## src/rtl/mode_register.sv

```systemverilog
// mode_register: WIDTH-bit hold/load/shift/rotate/inc/dec register with carry and zero flags.
// Define MODE_REGISTER_SAT_EN to saturate INC/DEC at the range limits instead of wrapping.
module mode_register #(
    parameter int                WIDTH     = 8,
    parameter logic [WIDTH-1:0]  RESET_VAL = '0
) (
    input  logic             CLK,
    input  logic             RST,
    input  logic             en,
    input  logic [2:0]       mode,
    input  logic [WIDTH-1:0] D,
    input  logic             sin_l,
    input  logic             sin_r,
    output logic [WIDTH-1:0] Q,
    output logic             sout_l,
    output logic             sout_r,
    output logic             co,
    output logic             zero
);

    typedef enum logic [2:0] {
        MODE_HOLD = 3'b000,
        MODE_LOAD = 3'b001,
        MODE_SHL  = 3'b010,
        MODE_SHR  = 3'b011,
        MODE_ROL  = 3'b100,
        MODE_ROR  = 3'b101,
        MODE_INC  = 3'b110,
        MODE_DEC  = 3'b111
    } mode_e;

    logic [WIDTH-1:0] q_q, q_d;
    logic             co_q, co_d;

    // Returns {carry, next value}; the carry is the extra bit of a WIDTH+1-bit sum.
    function automatic logic [WIDTH:0] inc_op(input logic [WIDTH-1:0] q);
        logic [WIDTH:0] sum;
        sum = {1'b0, q} + (WIDTH + 1)'(1);
`ifdef MODE_REGISTER_SAT_EN
        if (sum[WIDTH]) begin
            sum = {1'b1, {WIDTH{1'b1}}};
        end
`endif
        return sum;
    endfunction

    // Returns {borrow, next value}; borrow appears as the top bit of 0 - 1.
    function automatic logic [WIDTH:0] dec_op(input logic [WIDTH-1:0] q);
        logic [WIDTH:0] diff;
        diff = {1'b0, q} - (WIDTH + 1)'(1);
`ifdef MODE_REGISTER_SAT_EN
        if (diff[WIDTH]) begin
            diff = {1'b1, {WIDTH{1'b0}}};
        end
`endif
        return diff;
    endfunction

    always_comb begin
        q_d  = q_q;
        co_d = co_q;
        if (en) begin
            case (mode)
                MODE_HOLD: begin
                    q_d  = q_q;
                    co_d = co_q;
                end
                MODE_LOAD: begin
                    q_d  = D;
                    co_d = 1'b0;
                end
                MODE_SHL: begin
                    q_d  = {q_q[WIDTH-2:0], sin_r};
                    co_d = q_q[WIDTH-1];
                end
                MODE_SHR: begin
                    q_d  = {sin_l, q_q[WIDTH-1:1]};
                    co_d = q_q[0];
                end
                MODE_ROL: begin
                    q_d  = {q_q[WIDTH-2:0], q_q[WIDTH-1]};
                    co_d = q_q[WIDTH-1];
                end
                MODE_ROR: begin
                    q_d  = {q_q[0], q_q[WIDTH-1:1]};
                    co_d = q_q[0];
                end
                MODE_INC: {co_d, q_d} = inc_op(q_q);
                MODE_DEC: {co_d, q_d} = dec_op(q_q);
                default: begin
                    q_d  = q_q;
                    co_d = co_q;
                end
            endcase
        end
    end

    always_ff @(posedge CLK or negedge RST) begin
        if (!RST) begin
            q_q  <= RESET_VAL;
            co_q <= 1'b0;
        end else begin
            q_q  <= q_d;
            co_q <= co_d;
        end
    end

    assign Q      = q_q;
    assign co     = co_q;
    assign sout_l = q_q[WIDTH-1];
    assign sout_r = q_q[0];
    assign zero   = (q_q == '0);

endmodule

```

## config.mk

```make
export PLATFORM = ihp-sg13g2
export DESIGN_NAME = mode_register
export DESIGN_NICKNAME = d
export VERILOG_FILES = /design/src/rtl/mode_register.sv
export SDC_FILE = /design/constraint.sdc
export NUM_CORES = 1
export LEC_CHECK = 0
export BUFFER_PORTS_ARGS = -buffer_cell sg13g2_buf_1
export CAP_MARGIN = 20
export CORE_AREA = 18 18 81 84
export CTS_BUF_LIST = sg13g2_buf_4 sg13g2_buf_8
export CTS_CLUSTER_DIAMETER = 30
export DETAILED_ROUTE_END_ITERATION = 10
export DIE_AREA = 0 0 99 102
export GPL_TIMING_DRIVEN = 0
export PLACE_DENSITY = 0.73
export SYNTH_ARGS = -nofsm -noshare
export SYNTH_HDL_FRONTEND = slang
export SYNTH_SLANG_ARGS = --single-unit
```

## constraint.sdc

```tcl
create_clock -name CLK -period 1.4 [get_ports CLK]
set_clock_uncertainty 0.15 [all_clocks]
set_input_delay 0 -clock CLK [delete_from_list [all_inputs] [get_ports CLK]]
set_output_delay 0 -clock CLK [all_outputs]
set_load 0.01 [all_outputs]
```

==> summary.txt <==
Synth
  • Syn_area_per_cell: between 10 and 15 sq um
  • Post-Syn Nets: 178
  • Synth cell types: 30
  • #FFs+latches synth: 9
  • Area contributors post-synth: dfrbpq_1 23%, a21oi_1 7.5%, a221oi_1 7.5%
  • Area share of the largest cell type after synthesis: approximately 23%
  • Prevailing post-synth register cell: dfrbpq_1
  • Register area share after synthesis: 22.8%
  • Most common cell in the synthesized netlist: a21oi_1
  • Synth area leader: dfrbpq_1
  • Cell area after synthesis: 1940 sq um
  • Ys Warns: 1
  • Synth Instances: around 160
  • Most frequent cells after synthesis: 16 x a21oi_1, 14 x nor2_1, 12 x inv_1, 12 x nand3_1, 12 x o21ai_1

Routing
  • DR WL Metal4: roughly 510 microns
  • Detail Route Antenna Nets: 0
  • Max layer used: Metal4
  • Via count: approximately 1500
  • WL per Instance: 23.6 microns
  • Metal3 routed WL: roughly 2300 microns
  • Drt drc: 0
  • Routed wire length: around 5000 microns
  • Via density: 6.67
  • Wire length on Metal2: around 2400 microns
  • Drt pass-1 iters: 4
  • Drt initial violations: roughly 180

Global routing
  • GRT overflow: 0
  • Antenna violations before repair: 0
  • Vias in the first global route: around 1400
  • Total track usage: 7.26%
  • Largest net degree at the start of global routing: 9
  • First-pass GRT wire length: between 8000 and 9000 microns

STA
  • Final hold violation count: 0
  • Final Cycle Share: 97.4%
  • Final period demand of the worst path: approximately 1400 ps
  • Slew headroom: around nine tenths
  • Max Freq: about 730 MHz
  • Setup TNS: 0 ps
  • Max-fanout violation count: 0
  • Max Slew Vio Count: 0
  • Hold_ws: roughly 37 ps
  • Least-Margin Pin Slew: about 250 ps
  • Final setup fails: 0
  • RSZ-0062 raised after global routing: true

Critical path
  • Crit end category: flip-flop
  • Most used cell along the critical path: a221oi_1
  • Cells along the critical path: nor4_2, buf_2, mux2_1, a221oi_1, and4_1, a221oi_1
  • Worst path slowest cell: dfrbpq_2
  • Crit path DAT: 1250 ps
  • Largest fanout on the critical path: 6
  • Crit path required time: between 1000 and 1500 ps
  • Delay of the slowest critical-path stage: 220 ps
  • Setup crit start kind: flip-flop
  • WS Path Type: flip-flop to flip-flop

Place
  • GPL Wtd Cong: ~0.5
  • Buffers on Ports: 26
  • Post-DP HPWL: 4040 microns
  • Placed Cells: 199

Finish
  • Post-Layout Cell Count: about 220
  • Ant. Diodes: 0
  • Nets@finish: between 200 and 250
  • Share of cells above drive strength 1: under 10%
  • Fill count: ~230
  • Area growth, synth to finish: 26.1%

Clocking
  • H-tree depth: 1
  • Clock Sinks: 9
  • Latest clock arrival within the worst-skew pair: ~170 ps
  • CTS tree: done
  • Worst-path clk slew: 40 ps
  • Root buffer cell: buf_4
  • Total CTS buffers: 3
  • Clk buf depth: 2

Floorplanning
  • Initial Utilization: between 40% and 50%
  • Area of the core: about 4000 sq um
  • DIE AREA: roughly 10000 sq um
  • IO Count: 28
  • Rows: 17
  • Tap cells: 0
  • Die Span Y: 102 microns
  • Die W: approximately 99 microns

Power
  • Leakage: roughly 0.11 uW
  • Max IR drop VDD: about 4000 uV
  • Power per cell area: about 480 nW/um^2

Hold path
  • Hold WC Path Type: input pin to flip-flop

Outcome
  • Outcome: complete, no violations

Job
  • Max-Cap Viols: 0
[metal layers]
layer / vias up / track usage (%)
Metal1: 713 / -
Metal2: 647 / 18.6
Metal3: 93 / 10.6
Metal4: 0 / 0.705
Metal5: - / 0
[flip-flops by register name, summed over array words and instances (netlist names)]
register / flops
co: 1
Q: 8
[cells by family (layout without fill, tap and decap cells)]
family                    count (synthesis)  count (layout)  share of synthesized area, %
AOI/OAI and AO/OA                        52              52                          28.9
xor gates and xnor gates                  4               4                          3.00
buffers and inverters                    26              82                          9.75
DFF                                       9               9                          22.8
muxes                                     2               2                          1.87
and+or+nand+nor                          69              69                          33.7
[report_power, final]
group	internal [uW]	total, uW	switching, uW
combinational	246	540	293
sequential	438	492	54.6
clock	80.7	141	59.9
[repair_timing]
item | CTS | global route
hold buffers | 2 | 0
setup buffers | 6 | 8
endpoints found under the hold margin | 2 | 0
gates resized for setup | 3 | 6
setup endpoints to repair | 5 | 8
pin swaps | 3 | 6
[path summary, 6_finish.rpt]
check	startpoint	to	slack, ps	cells after the start
worst max-delay path	Q[0]	Q[5]	40	6
min in group asynchronous	RST	co	240	2
worst min register to register	co	co	150	2
worst min-delay path	D[4]	Q[4]	40	5
max in group asynchronous	RST	Q[6]	560	3
worst max register to register	Q[0]	Q[5]	40	6
[critical path, delay by kind of cell (launching register included)]
kind                   cells  cell delay, ps
flip-flops                 1             220
buffers and inverters      1             130
AO/OA/AOI/OAI              2             230
AND/OR/NAND/NOR            2             340
multiplexers               1             170
[stage by stage]
stage / setup slack (ps) / total power, uW / utilization (%) / cell area, sq um
floorplan: 72.1 / 795 / - / 1940
global placement: -77.6 / 916 / 53.0 / 2120
detailed placement: -193 / 957 / 55.0 / 2200
CTS: -2.10 / 1120 / 58.4 / 2340
global route: -35.7 / 1260 / 60.9 / 2440
finish: 37.1 / 1170 / 60.9 / 2440
[area by class of cell]
| type | count | area, sq um | area share, % |
|---|---|---|---|
| Multi-Input combinational cell | 127 | 1320 | 54.0 |
| Sequential cell | 9 | 448 | 18.4 |
| Timing Repair Buffer | 52 | 437 | 17.9 |
| Buffer | 14 | 123 | 5.06 |
| Inverter | 12 | 65.3 | 2.68 |
| Clock buffer | 3 | 43.5 | 1.78 |
| Clock inverter | 1 | 5.44 | 0.223 |
[layout by cell type, fill, tap and decap left out, types with 3 or more instances in the layout]
master / synthesis / routed
dfrbpq_1: 9 / 5
a21o_1: 5 / 5
a21oi_1: 16 / 16
o21ai_1: 12 / 12
buf_2: 3 / 5
buf_4: 0 / 3
and2_1: 3 / 3
nand3_1: 12 / 12
nor2b_1: 8 / 8
buf_1: 10 / 57
inv_1: 12 / 13
a221oi_1: 10 / 10
dfrbpq_2: 0 / 4
nand3b_1: 3 / 3
nor3_1: 5 / 5
a22oi_1: 9 / 9
nand2_1: 7 / 7
nor2_1: 14 / 14
(Power assumes the default switching activity.)
